$ cat src/rtl/photonic_gate_pkg.sv
// Shared types and defaults for the photonic switch gate timing generator.
package photonic_gate_pkg;

  localparam int CNT_W_DEF   = 7;
  localparam int HOLDOFF_DEF = 2;

  typedef enum logic [1:0] {
    ST_IDLE    = 2'd0,
    ST_DELAY   = 2'd1,
    ST_ACTIVE  = 2'd2,
    ST_HOLDOFF = 2'd3
  } gate_state_e;

endpackage

$ cat src/rtl/photonic_gate_gen_trig_edge_det.sv
// Rising-edge detector: registered previous level, combinational one-cycle rise.
module trig_edge_det (
  input  logic clk_i,
  input  logic rst_ni,
  input  logic trig_i,
  output logic rise_o
);

  logic trig_prev_q;

  always_ff @(posedge clk_i or negedge rst_ni) begin
    if (!rst_ni) begin
      trig_prev_q <= 1'b0;
    end else begin
      trig_prev_q <= trig_i;
    end
  end

  assign rise_o = trig_i & ~trig_prev_q;

endmodule

$ cat src/rtl/photonic_gate_gen.sv
// Gate timing generator: trigger edge -> programmed delay -> gate pulse -> holdoff.
// Optional PHOTONIC_GATE_RETRIG_EN: a trigger level still high at holdoff exit re-arms directly.
module photonic_gate_gen
  import photonic_gate_pkg::*;
#(
  parameter int CNT_W   = CNT_W_DEF,
  parameter int HOLDOFF = HOLDOFF_DEF
) (
  input  logic             counter_clk,
  input  logic             reset_n,
  input  logic             trig,
  input  logic             cfg_load,
  input  logic [CNT_W-1:0] delay_cfg,
  input  logic [CNT_W-1:0] width_cfg,
  output logic [CNT_W-1:0] count,
  output logic             gate,
  output logic             done,
  output logic             busy,
  output logic             retrig_err
);

  localparam logic [CNT_W-1:0] HOLD_LAST = CNT_W'(HOLDOFF - 1);
  localparam logic [CNT_W-1:0] CNT_ONE   = CNT_W'(1);

  gate_state_e      state_q;
  logic [CNT_W-1:0] count_q;
  logic [CNT_W-1:0] delay_q;
  logic [CNT_W-1:0] width_q;
  logic             gate_q;
  logic             done_q;
  logic             retrig_err_q;
  logic             trig_rise;
  logic [CNT_W-1:0] width_last;

  trig_edge_det u_trig_edge_det (
    .clk_i  (counter_clk),
    .rst_ni (reset_n),
    .trig_i (trig),
    .rise_o (trig_rise)
  );

  // A zero width is treated as one cycle, so the last active count is 0.
  assign width_last = (width_q == '0) ? '0 : (width_q - CNT_ONE);

  always_ff @(posedge counter_clk or negedge reset_n) begin
    if (!reset_n) begin
      state_q      <= ST_IDLE;
      count_q      <= '0;
      delay_q      <= '0;
      width_q      <= '0;
      gate_q       <= 1'b0;
      done_q       <= 1'b0;
      retrig_err_q <= 1'b0;
    end else begin
      done_q <= 1'b0;
      if (trig_rise && (state_q != ST_IDLE)) begin
        retrig_err_q <= 1'b1;
      end
      case (state_q)
        ST_IDLE: begin
          if (cfg_load) begin
            delay_q      <= delay_cfg;
            width_q      <= width_cfg;
            retrig_err_q <= 1'b0;
          end
          if (trig_rise) begin
            state_q <= ST_DELAY;
            count_q <= '0;
          end
        end
        ST_DELAY: begin
          if (count_q == delay_q) begin
            state_q <= ST_ACTIVE;
            count_q <= '0;
            gate_q  <= 1'b1;
          end else begin
            count_q <= count_q + CNT_ONE;
          end
        end
        ST_ACTIVE: begin
          if (count_q == width_last) begin
            state_q <= ST_HOLDOFF;
            count_q <= '0;
            gate_q  <= 1'b0;
            done_q  <= 1'b1;
          end else begin
            count_q <= count_q + CNT_ONE;
          end
        end
        ST_HOLDOFF: begin
          if (count_q == HOLD_LAST) begin
            count_q <= '0;
`ifdef PHOTONIC_GATE_RETRIG_EN
            state_q <= trig ? ST_DELAY : ST_IDLE;
`else
            state_q <= ST_IDLE;
`endif
          end else begin
            count_q <= count_q + CNT_ONE;
          end
        end
        default: begin
          state_q <= ST_IDLE;
          count_q <= '0;
          gate_q  <= 1'b0;
        end
      endcase
    end
  end

  assign count      = count_q;
  assign gate       = gate_q;
  assign done       = done_q;
  assign busy       = (state_q != ST_IDLE);
  assign retrig_err = retrig_err_q;

endmodule

$ cat config.mk
export PLATFORM = ihp-sg13g2
export DESIGN_NAME = photonic_gate_gen
export DESIGN_NICKNAME = d
export VERILOG_FILES = /design/src/rtl/photonic_gate_pkg.sv /design/src/rtl/photonic_gate_gen_trig_edge_det.sv /design/src/rtl/photonic_gate_gen.sv
export SDC_FILE = /design/constraint.sdc
export NUM_CORES = 1
export LEC_CHECK = 0
export ABC_AREA = 1
export BUFFER_PORTS_ARGS = -buffer_cell sg13g2_buf_2
export CORE_MARGIN = 22
export CORE_UTILIZATION = 50
export DETAILED_ROUTE_END_ITERATION = 16
export GPL_TIMING_DRIVEN = 0
export HOLD_SLACK_MARGIN = 0.08
export PLACE_DENSITY_LB_ADDON = 0.05
export SETUP_SLACK_MARGIN = 0.2
export SLEW_MARGIN = 40
export SYNTH_ARGS = -nofsm -noshare
export SYNTH_HDL_FRONTEND = slang
export SYNTH_HIERARCHICAL = 1
export SYNTH_SLANG_ARGS = --single-unit
$ cat constraint.sdc
create_clock -name counter_clk -period 1.3 [get_ports counter_clk]
set_clock_uncertainty 0.05 [all_clocks]
set_input_delay 0.065 -clock counter_clk [delete_from_list [all_inputs] [get_ports counter_clk]]
set_output_delay 0.065 -clock counter_clk [all_outputs]
set_load 0.02 [all_outputs]
==> summary by stage, run 1 <==
Setup path
The largest fanout on the critical path is 7. By instance count, the cell type seen most on the critical path is sg13g2_buf_1. The startpoint identified for the worst register-to-register timing path is width_q[1]$_DFFE_PN0P_. The critical path contains buffers and inverters numbering 6 combined.

At the worst endpoint, the arrival time is ~1.6 ns. The maximum cell stage delay along the critical path is 0.20 ns. The setup check on the worst reg-to-reg path leaves a slack of -0.25 ns. Counting cells, the worst reg-to-reg path comes to 17. The reg-to-reg endpoint is gate$_DFFE_PN0P_. The category of the most critical setup path is reg2reg.

STA puts the critical path data required time at 1.32 ns. The kind of launch point of the worst setup path is a register. On the critical path, the stage with the largest delay is an instance of sg13g2_dfrbpq_2. In this run the worst setup path begins at width_q[1]$_DFFE_PN0P_.

Walking the worst path, the cells encountered are nor2_2, nand3_1, nor2b_2, nand3_1, buf_4, buf_8, buf_1, nand3_1, nand2_1, nand2_2, nor2_2, nand2_2, buf_1, buf_1, buf_1, nor2b_2, o21ai_1. The worst setup path is captured at a register. The largest delay contributor family on the critical path is simple AND/OR/NAND/NOR gates.

Cells and area
The area growth from synthesis to layout is 29.3%. The most common library cell in the layout ignoring fill and taps is sg13g2_buf_2. The final net count is about 260.

The area of all placed cells without fillers is 3450 µm². The area taken by flip-flops and latches is 1330 µm². Leaving out fill and tap cells, the most frequent cells in the layout are 29 x sg13g2_buf_2, 25 x sg13g2_dfrbpq_1, 20 x sg13g2_buf_1.

The share of post-route cells with drive strength above 1 is 0.261. 0 antenna diodes ended up in the layout. The area of combinational cells with multiple inputs is 1230 µm². The final-layout fill cell count is 270.

Clock tree
TritonCTS built the clock tree. In this run the clock root is driven by a sg13g2_buf_4. The later pin in the worst-skew pair is clocked with a latency of 0.20 ns. The maximum count of clock buffers along a single path is 2. The number of clock sinks seen by CTS is 27.

The number of buffers inserted during clock tree synthesis is 5. After clock tree synthesis, the clock-pin slew on the worst setup and hold paths is 0.05 ns. The number of H-tree levels is 2.

Synth
The distinct cell type count of the synthesized netlist is 26. The cell area that synthesis handed to floorplanning was 2670 µm². Yosys printed 4 warnings. The average instance in the mapped netlist occupies 15.9 µm². In this run, synthesis produced a sequential element count of 27. The share of the Yosys chip area taken by registers is 0.495. The synthesized netlist net count is 186. Synthesis produced a netlist whose cell count is 168.

Timing
The number of hold-slack violations in the final timing report is 0. The fraction of the cycle the final worst path needs is 1.19. For the finished layout, the period the worst path requires is 1.55 ns. The number of pins exceeding their max-slew limit in the final report is 0. The worst slew slack as a fraction of its limit is 0.902.

The number of max-fanout violations in the final report is 0. The worst path setup slack after routing is -0.248 ns. Derived from the worst setup path, the maximum achievable clock frequency is approximately 650 MHz. The number of endpoints failing setup at the final stage is 11. Setup repair after global routing could not meet its margin everywhere. The tightest hold path in the finished design has a slack of 0.108 ns. The pin slew with the least headroom to its limit is 0.245 ns.

Pwr
The maximum resistive drop on vdd is 8410 µV. The leakage dissipation is 134 nW. Power spread over the standard cell area amounts to 956 nW/µm².

Route
After detailed routing, the average wire length per cell comes to 21.6 µm. After detailed routing, the number of remaining DRC violations is 0. For this block, the routed nets add up to 5150 µm of wire. The first detailed-routing pass took 4 iterations. The detailed router placed ~1300 vias in this run. The count of nets left with antenna violations after detail routing is 0.

The detail-routed via count per cell is between 5 and 6. The count of routing violations after the opening detailed-route iteration is 33.

Min path
The worst hold path stage count is 3. In this run the most critical hold path is launched from cfg_load. The min-delay analysis places its worst path in the category in2reg.

The endpoint with the worst hold slack is width_q[1]$_DFFE_PN0P_.

Floorplanning
The area of the die is roughly 14000 µm². The floorplan step defined a core boundary enclosing 5240 µm². The initial utilization of the core area, before any placement, comes to 0.510. Across the placement rows, the number of tap cells is 0. The width of the die is 117 µm. The die is 117 µm tall. During I/O placement, the number of pins put on the boundary was 29. In this run the core area contains 19 standard-cell rows.

Place
The global placement routability congestion is 0.506. Summed over all nets, the half-perimeter wirelength after detailed placement is 3930 µm. The count of buffers added on input and output ports is 28. The post-detailed-placement cell area is about 3000 µm².

GRT
After global routing the overflow that remains totals 0. Entering global routing, the biggest net connects 9 pins. The aggregate global-route resource usage is 0.0545. The first global-routing pass estimated 8160 µm of wire. The initial antenna violation count is 0. The number of global-route vias before repair is 1330.

Outcome
The final reports fail on setup timing. The flow ran to the end, but the final reports show violations.

Flow run
The max-capacitance violation count is 0.
==> synthesized netlist by cell type <==
cell type	n	area, µm²
sg13g2_nor3_2	1	16.3
sg13g2_nand3_1	11	99.8
sg13g2_and2_1	1	9.07
sg13g2_nand2b_1	3	27.2
sg13g2_nand2_2	6	65.3
sg13g2_nor2_2	3	32.7
sg13g2_nor2b_2	2	25.4
sg13g2_a21oi_2	1	14.5
sg13g2_nand4_1	4	43.5
sg13g2_nand2b_2	1	14.5
sg13g2_mux2_1	8	145
sg13g2_xor2_1	4	58.1
sg13g2_inv_2	2	14.5
sg13g2_xnor2_1	10	145
sg13g2_inv_1	18	98.0
sg13g2_nor2_1	16	116
sg13g2_nand2_1	22	160
sg13g2_nor3_1	1	9.07
sg13g2_nor2b_1	5	45.4
sg13g2_dfrbpq_1	27	1320
sg13g2_and3_1	1	12.7
sg13g2_o21ai_1	2	18.1
sg13g2_nor4_1	2	21.8
sg13g2_buf_1	2	14.5
sg13g2_a21oi_1	14	127
sg13g2_buf_4	1	14.5
==> how the worst max path moves through the flow <==
stage	endpoint	slack (ns)	depth (start not counted)
2_1_floorplan	count[4]$_DFFE_PN0P_	-0.12	13
3_3_place_gp	count[6]$_DFFE_PN0P_	-0.29	13
3_5_place_dp	count[2]$_DFFE_PN0P_	-0.44	14
4_1_cts	count[2]$_DFFE_PN0P_	-0.26	14
5_1_grt	count[2]$_DFFE_PN0P_	-0.37	15
6_report	gate$_DFFE_PN0P_	-0.25	17
==> layout make-up <==
| class | count | area share |
|---|---|---|
| buffer | 3 | 0.00840 |
| timing repair buffer | 62 | 0.192 |
| clock inverter | 1 | 0.00158 |
| multi-input combinational | 118 | 0.356 |
| inverter | 20 | 0.0331 |
| sequential | 27 | 0.384 |
| clock buffer | 7 | 0.0252 |
==> power breakdown <==
group / switching [mW] / total, mW / internal [mW]
Combinational: 0.638 / 1.24 / 0.598
Sequential: 0.157 / 1.72 / 1.56
Clock: 0.185 / 0.347 / 0.162
Total: 0.980 / 3.30 / 2.32
==> routing by layer <==
| metal | part of all wire | up-vias | wire length (µm) | global-route usage |
|---|---|---|---|---|
| Metal3 | 0.45 | 22 | 2300 | 0.0866 |
| Metal2 | 0.53 | 569 | 2720 | 0.138 |
| Metal4 | 0.023 | 0 | 120 | 0 |
| Metal5 | 0 | - | 0 | 0 |
| Metal1 | - | 700 | - | - |
==> flip-flops by register name (all words and copies together) (netlist names) <==
| signal | count |
|---|---|
| count | 7 |
| delay_q | 7 |
| done | 1 |
| gate | 1 |
| retrig_err | 1 |
| state_q | 2 |
| u_trig_edge_det/trig_prev_q | 1 |
| width_q | 7 |
==> through the flow <==
stage | total power [mW] | cells | TNS, ns | setup WS (ns) | utilization
after floorplan | 2.57 | 168 | -0.966 | -0.118 | -
after global placement | 2.81 | 196 | -2.58 | -0.286 | 0.559
after detailed placement | 2.87 | 204 | -4.26 | -0.442 | 0.570
after CTS | 3.28 | 238 | -2.49 | -0.256 | 0.654
after global routing | 3.50 | 238 | -3.88 | -0.375 | 0.659
final | 3.30 | 238 | -2.50 | -0.248 | 0.659
==> kinds of logic after synthesis <==
group                  share of synthesized area
AO/OA/AOI/OAI                             0.0598
XOR/XNOR                                  0.0761
buffers and inverters                     0.0530
flip-flops                                 0.495
multiplexers                              0.0543
AND/OR/NAND/NOR                            0.262
==> what timing repair did <==
action / 4_1_cts / 5_1_grt
pin swaps: 5 / 5
hold buffers: 15 / 0
setup buffers: 11 / 0
setup endpoints to repair: 17 / 22
hold endpoints to repair: 16 / 0
gates resized for setup: 6 / 7
==> worst min-delay path, cell delays in order <==
cell,delay [ns]
sg13g2_buf_2,0.06
sg13g2_nand2_2,0.06
sg13g2_mux2_1,0.14
No activity file was read; power rests on OpenSTA's default activity.
==> inputs of run 2 (changes only) <==
--- a/config.mk
+++ b/config.mk
@@ -12,7 +12,7 @@
 export DETAILED_ROUTE_END_ITERATION = 16
 export GPL_TIMING_DRIVEN = 0
 export HOLD_SLACK_MARGIN = 0.08
-export PLACE_DENSITY_LB_ADDON = 0.05
+export PLACE_DENSITY = 0.86
 export SETUP_SLACK_MARGIN = 0.2
 export SLEW_MARGIN = 40
 export SYNTH_ARGS = -nofsm -noshare
==> run 2 against run 1 <==
Net effect: the run still ends with setup timing unresolved; count of clock-buffer cells in the layout is the same; worst setup slack lost 0.047 ns; sequential share of layout area shrank 0.63 points; critical path type unchanged; highest routed layer unchanged.
==> summary by stage, run 2 (synthesis results as in run 1) <==
Outcome
The run finished, with violations left. The final reports fail on setup timing.

Setup path
The category of the worst setup path capture point is a register. The largest delay contributor family on the critical path is simple AND/OR/NAND/NOR gates. For the worst setup path, the data required time is 1.33 ns. The largest individual stage delay along the critical path comes from the cell sg13g2_dfrbpq_2.

The worst path arrival time is 1.62 ns. The cell seen most often among critical-path stages is sg13g2_nand2_1. Walking the worst path, the cells encountered are nor2_2, nand3_1, buf_1, buf_2, o21ai_1, buf_1, buf_1, nand2_1, nand2_1, nand2_1, nand2_2, nor2b_2, nand2_2, nand2_1, nand4_1, buf_2, and2_1.

STA classifies the critical path startpoint as a register. The maximum cell stage delay along the critical path is 0.20 ns. Along the worst path, the maximum fanout reaches 3. The critical path is of the reg2reg type.

In this run the register-to-register setup slack is -0.29 ns. The buffers plus inverters on the worst setup path is 5.

Timing
Dividing the final minimum period by the clock period gives 1.23. The worst slew slack as a fraction of its limit is 0.899. Setup repair after global routing could not meet its margin everywhere. Once routing completed, OpenROAD measured the worst setup slack at -0.294 ns.

The number of hold-slack violations in the final timing report was 0. The number of pins exceeding their max-slew limit in the final report is 0. The number of endpoints failing setup at the final stage is 11. The pin slew with the least headroom to its limit is ~0.25 ns. The accumulated negative setup slack is -2.59 ns. The number of max-fanout violations in the final report is 0. Static timing analysis puts the maximum clock frequency at approximately 630 MHz.

After layout, the minimum clock period comes to 1.59 ns.

Cells and area
The area growth from synthesis to layout is 31.5%. For this run, the post-layout net count is 262. The count of antenna diodes in the layout is 0. The most common library cell in the layout ignoring fill and taps is sg13g2_buf_2.

Leaving out fill and tap cells, the most frequent cells in the layout are 32 x sg13g2_buf_2, 25 x sg13g2_dfrbpq_1, 24 x sg13g2_buf_1. In the final layout, the share of cells above drive strength 1 is 0.261. The area of all placed cells without fillers is 3510 µm². The count of placed standard cells in the final layout, fillers left out is 245.

Pwr
Of the total power, registers draw 0.509. The logic gate share of total power is 0.389. The maximum resistive drop on vdd is 12900 µV. The internal power component is roughly 2.4 mW. The leakage dissipation is 132 nW. The net switching power is between 1 and 1.5 mW. The proportion of total power due to net switching is 0.302. The power per cell area is around 960 nW/µm². The completed layout was analyzed and its total power is roughly 3.4 mW. The clock network fraction of design power is 0.101.

Clock tree
The number of clock sinks seen by CTS is 27. In this run the number of H-tree levels came out at 2. For the worst-skew pair, the clock arrives at the later sink with an insertion delay of 0.20 ns. Counting along the longest clock path gives a buffer depth of 2.

The root cell of the clock tree is sg13g2_buf_4. The CTS tree is done. Clock-pin slew was measured on the worst setup and hold paths at 0.05 ns. In this run, CTS created clock tree buffers numbering 5.

GRT
In the global route stage, overall resource usage came out at 0.0551. The number of global-route vias before repair came to 1323. The wire length of the first global-routing pass is around 8400 µm. The pin count of the biggest net entering global routing is 9.

The sum of overflow across all layers after global routing is 0. The initial antenna violation count is 0.

Floorplanning
The initial standard-cell utilization of the core is 0.510. Row generation in the floorplan step produced 19 rows. The inserted tap cell count is 0. The die covers between 10000 and 15000 µm². The total area inside the core boundary comes to 5240 µm². Measured along the x axis, the die boundary spans 117 µm.

The vertical extent of the die is roughly 120 µm. In this run the count of I/O pins placed on the die edge is 29.

Route
Once detail routing completed, the nets flagged for antenna violations numbered 0. The count of routing violations after the opening detailed-route iteration is 60. The mean routed wirelength per cell is ~22 µm. Using the TritonRoute via totals, the vias-per-cell ratio works out to between 5 and 6.

In the routed design, unresolved DRC markers number 0. The first detailed-routing pass took 4 iterations. The aggregate routed wire length is around 5300 µm. The via total after detailed routing is 1284.

Place
The global placement routability congestion is 0.502. Buffers placed on the I/O ports in this run total 28. Prior to clock tree synthesis, the placed netlist has a worst setup slack of -0.461 ns. The post-detailed-placement cell area is approximately 3000 µm².

The number of instances in the placed design is between 200 and 250. The wire-length estimate of the detail-placed layout is 3870 µm.

Flow run
Max-cap violations in this run came to 0.

Min path
The worst min-delay path category is in2reg.
[run 2: cell count changes in the layout (fill, tap and decap cells not counted)]
cell / delta
sg13g2_buf_1: +4
sg13g2_buf_2: +3
sg13g2_buf_4: -1
sg13g2_dlygate4sd3_1: +1
sg13g2_nand2_1: -1
sg13g2_nand2_2: +1
sg13g2_nor2b_1: +1
sg13g2_nor2b_2: -1
[run 2: stage by stage]
step                       util  hold slack [ns]
after global routing      0.670           0.0887
after global placement    0.559            0.116
after detailed placement  0.570            0.124
after CTS                 0.660           0.0853
final                     0.670           0.0857
after floorplan               -           0.0472
[run 2: worst min-delay path, cell delays in order]
cell	delay [ns]
sg13g2_buf_2	0.06
sg13g2_inv_2	0.03
sg13g2_nor2_2	0.03
sg13g2_a21oi_1	0.09
sg13g2_nor2b_1	0.03
[run 2: timing repair]
action / in CTS / in global routing
setup buffers: 15 / 2
pin swaps: 6 / 11
resized for setup: 7 / 6
hold buffers: 15 / 1
endpoints found under the hold margin: 15 / 1
endpoints found under the setup margin: 16 / 22
[run 2: final timing paths]
check                                  startpoint  cells after the start                      to
setup / recovery           width_q[0]$_DFFE_PN0P_                     17    count[1]$_DFFE_PN0P_
hold / removal                               trig                      5    retrig_err$_DFF_PN0_
setup reg to reg           width_q[0]$_DFFE_PN0P_                     17    count[1]$_DFFE_PN0P_
hold reg to reg              retrig_err$_DFF_PN0_                      2    retrig_err$_DFF_PN0_
max in group asynchronous                 reset_n                      3  width_q[3]$_DFFE_PN0P_
min in group asynchronous                 reset_n                      3  delay_q[6]$_DFFE_PN0P_
[run 2: cell type report]
cell class,count,area (µm²)
clock inverters,1,5.44
fillers,257,1730
inverters,20,114
clock buffers,7,87.1
multi-input cells,118,1230
flip-flops and latches,27,1330
plain buffers,3,29.0
repair buffers,69,720
[run 2: layer usage]
| metal | GRT usage | wire length (µm) | share of wire | vias to the layer above |
|---|---|---|---|---|
| Metal1 | - | - | - | 713 |
| Metal2 | 0.148 | 2980 | 0.56 | 551 |
| Metal3 | 0.0783 | 2170 | 0.41 | 20 |
| Metal4 | 0.00383 | 188 | 0.035 | 0 |
| Metal5 | 0 | 0 | 0 | - |
[run 2: power groups by stage]
stage | registers [mW] | logic, mW | clock network [mW]
floorplan | 1.73 | 0.837 | 0
global placement | 1.73 | 1.08 | 0
detailed placement | 1.74 | 1.13 | 0
CTS | 1.72 | 1.24 | 0.348
global route | 1.75 | 1.44 | 0.378
finish | 1.72 | 1.31 | 0.341
==> inputs of run 3 (changes only) <==
--- a/config.mk
+++ b/config.mk
@@ -7,12 +7,13 @@
 export LEC_CHECK = 0
 export ABC_AREA = 1
 export BUFFER_PORTS_ARGS = -buffer_cell sg13g2_buf_2
+export CELL_PAD_IN_SITES_DETAIL_PLACEMENT = 1
+export CELL_PAD_IN_SITES_GLOBAL_PLACEMENT = 1
 export CORE_MARGIN = 22
-export CORE_UTILIZATION = 50
+export CORE_UTILIZATION = 39
 export DETAILED_ROUTE_END_ITERATION = 16
 export GPL_TIMING_DRIVEN = 0
-export HOLD_SLACK_MARGIN = 0.08
-export PLACE_DENSITY = 0.86
+export PLACE_DENSITY = 0.85
 export SETUP_SLACK_MARGIN = 0.2
 export SLEW_MARGIN = 40
 export SYNTH_ARGS = -nofsm -noshare
==> run 3 against run 2 <==
Net effect: the flow still finishes with violations (setup timing); cell count down 4.5%; sequential share of layout area up 1.5 points; fmax down 6.5%.
==> summary by stage, run 3 (synthesis results as in run 1) <==
Setup path
STA classifies the critical path startpoint as a register. The startpoint of the worst register-to-register path is width_q[0]$_DFFE_PN0P_. The buffers plus inverters on the worst setup path is 4. The largest fanout on the critical path is 5.

Among all stages on the critical path, the largest delay is contributed by sg13g2_dfrbpq_2. The reg-to-reg endpoint is count[6]$_DFFE_PN0P_. At the worst endpoint, the required time is 1.33 ns.

The maximum cell stage delay along the critical path is 0.20 ns. The category of the most critical setup path is reg2reg. The register-to-register setup slack is -0.40 ns.

Traced cell by cell, the critical path runs through nor2_2, nand3_1, buf_1, buf_1, buf_2, nand2b_1, nand2_1, nand2_1, nand3_1, nor2_2, nand2_2, a21oi_2, inv_2, nor3_2, nor2_1. The worst path arrival time is 1.74 ns. STA classifies the critical path endpoint as a register. The depth of the most critical reg-to-reg path is 15. Among cell families on the critical path, the largest total delay comes from simple AND/OR/NAND/NOR gates.

Clock tree
Counting along the longest clock path gives a buffer depth of 2. The cell sitting at the root of the clock tree is a sg13g2_buf_4. After clock tree synthesis, the clock-pin slew on the worst setup and hold paths is 0.05 ns. The number of clock sinks seen by CTS is 27. The clock reaches the later pin of the worst-skew pair after 0.20 ns. The H-tree was split into 2 levels. TritonCTS built the clock tree. The number of buffers inserted during clock tree synthesis is 5.

Place
Routability-driven placement finished with a final weighted congestion of between 0.4 and 0.5. After detailed placement, the design holds a cell count of 204. The HPWL after detailed placement is 4440 µm. In this run the tool buffered the top-level ports with 28 buffer cells.

Floorplanning
For this configuration, the core starts out at a cell density of 0.408. The vertical extent of the die is 127 µm. The die covers between 15000 and 20000 µm². The area of the placeable core is about 6600 µm². The count of boundary I/O pins is 29.

The inserted tap cell count is 0. The initialized floorplan defines 21 standard-cell rows. The width of the die is ~130 µm.

Pwr
The maximum resistive drop on vdd is between 6000 and 7000 µV. After layout, the design draws a total of 3.37 mW. Dividing total power by cell area gives a power density of about 1000 nW/µm². For this design the static power due to leakage is about 200 nW.

Route
Dividing the detail-routed wire length by the instance count gives 25.3 µm. After detailed routing, the number of vias per cell comes to 5.47. The DRC violation count after routing is 0. The number of iterations in the first detailed-routing pass is 4. For this block, the via count after detailed routing is 1280. The count of nets left with antenna violations after detail routing is 0. The detailed router finished its first iteration with 44 violations. After detailed routing, the total wire length is 5930 µm.

Timing
Derived from the worst setup path, the maximum achievable clock frequency is 587 MHz. The worst path setup slack after routing is -0.405 ns. The pin slew with the least headroom to its limit is between 0.2 and 0.25 ns. Setup repair after global routing could not meet its margin everywhere.

The number of max-fanout violations in the final report was 0. The shortest clock period the worst path allows after layout is 1.70 ns. The fraction of the cycle the final worst path needs is 1.31.

The number of pins exceeding their max-slew limit in the final report is 0. The worst slew slack as a fraction of its limit is 0.903. The number of hold-slack violations in the final timing report is 0. The number of endpoints failing setup at the final stage is 11.

On the final layout, the worst hold slack is 0.00449 ns.

GRT
Entering global routing, the biggest net connects 9 pins. For this run, the total global-route usage over all layers was measured as 0.0520. The initial antenna violation count is 0.

The wire length of the first global-routing pass is 9170 µm. Summed over all layers, the global routing overflow is 0. The number of global-route vias before repair is 1355.

Cells and area
The repair_antennas step left the layout with diodes totalling 0. The area growth from synthesis to layout is 26.4%. The share of post-route cells with drive strength above 1 is 0.278. The library cell used most frequently in the layout, excluding fill and tap cells, is sg13g2_buf_2. The count of placed standard cells in the final layout, fillers left out is about 230. Leaving out fill and tap cells, the most frequent cells in the layout are 32 x sg13g2_buf_2, 25 x sg13g2_dfrbpq_1, 22 x sg13g2_buf_1. At the end of the flow, the number of nets in the layout was 251.

Min path
In this run the most critical hold path is launched from width_cfg[3]. The endpoint with the worst hold slack is width_q[3]$_DFFE_PN0P_. The min-delay analysis places its worst path in the category in2reg. The worst hold path stage count is 3.

Flow run
Max-cap violations in this run came to 0.

Outcome
The checks that failed: setup timing. The run finished, with violations left.
==> run 3: metrics by stage <==
step           setup TNS, ns   util  setup slack (ns)  instance area [µm²]
2_1_floorplan         -0.966      -            -0.118                 2680
3_3_place_gp           -2.82  0.447            -0.311                 2930
3_5_place_dp           -5.03  0.456            -0.527                 2990
4_1_cts                -3.30  0.498            -0.343                 3260
5_1_grt                -5.44  0.515            -0.562                 3370
6_report               -3.87  0.515            -0.405                 3370
==> run 3: worst max path at each step <==
stage                           endpoint                    from  depth (start not counted)
global route        count[6]$_DFFE_PN0P_  width_q[0]$_DFFE_PN0P_                         14
detailed placement  count[2]$_DFFE_PN0P_  width_q[1]$_DFFE_PN0P_                         14
floorplan           count[4]$_DFFE_PN0P_  width_q[0]$_DFFE_PN0P_                         13
finish              count[6]$_DFFE_PN0P_  width_q[0]$_DFFE_PN0P_                         15
CTS                 count[2]$_DFFE_PN0P_  width_q[1]$_DFFE_PN0P_                         15
global placement    count[4]$_DFFE_PN0P_  width_q[1]$_DFFE_PN0P_                         13
==> run 3: cell type report <==
| type | instances | area, µm² |
|---|---|---|
| clock inverter | 1 | 5.44 |
| sequential | 27 | 1330 |
| buffer | 3 | 29.0 |
| fill | 458 | 3180 |
| inverter | 20 | 114 |
| timing repair buffer | 58 | 581 |
| clock buffer | 7 | 87.1 |
| multi-input combinational | 118 | 1230 |
==> run 3: worst reg2reg max path, stage by stage (launching register included) <==
cell and delay (ns):
sg13g2_dfrbpq_2 0.20, sg13g2_nor2_2 0.07, sg13g2_nand3_1 0.14, sg13g2_buf_1 0.10
sg13g2_buf_1 0.06, sg13g2_buf_2 0.08, sg13g2_nand2b_1 0.06, sg13g2_nand2_1 0.08
sg13g2_nand2_1 0.05, sg13g2_nand3_1 0.14, sg13g2_nor2_2 0.08, sg13g2_nand2_2 0.08
sg13g2_a21oi_2 0.10, sg13g2_inv_2 0.05, sg13g2_nor3_2 0.16, sg13g2_nor2_1 0.08
==> run 3: routing by layer <==
layer   global-route usage  wire length (µm)  vias up
Metal5                   0                 0        -
Metal4                   0                68        0
Metal3              0.0749              2380        9
Metal2               0.142              3480      574
Metal1                   -                 -      697
==> run 3: timing repair <==
item                                    CTS  global route
endpoints found under the setup margin   19            22
cloned                                    0             0
hold endpoints to repair                  5             2
pin swaps                                11             9
setup buffers                            11             4
hold buffers                              5             2
gates resized for setup                   7             9
==> run 3: where the power goes <==
group          internal, mW  switching, mW
clock                 0.162          0.184
combinational         0.605          0.691
sequential             1.56          0.166
total                  2.33           1.04
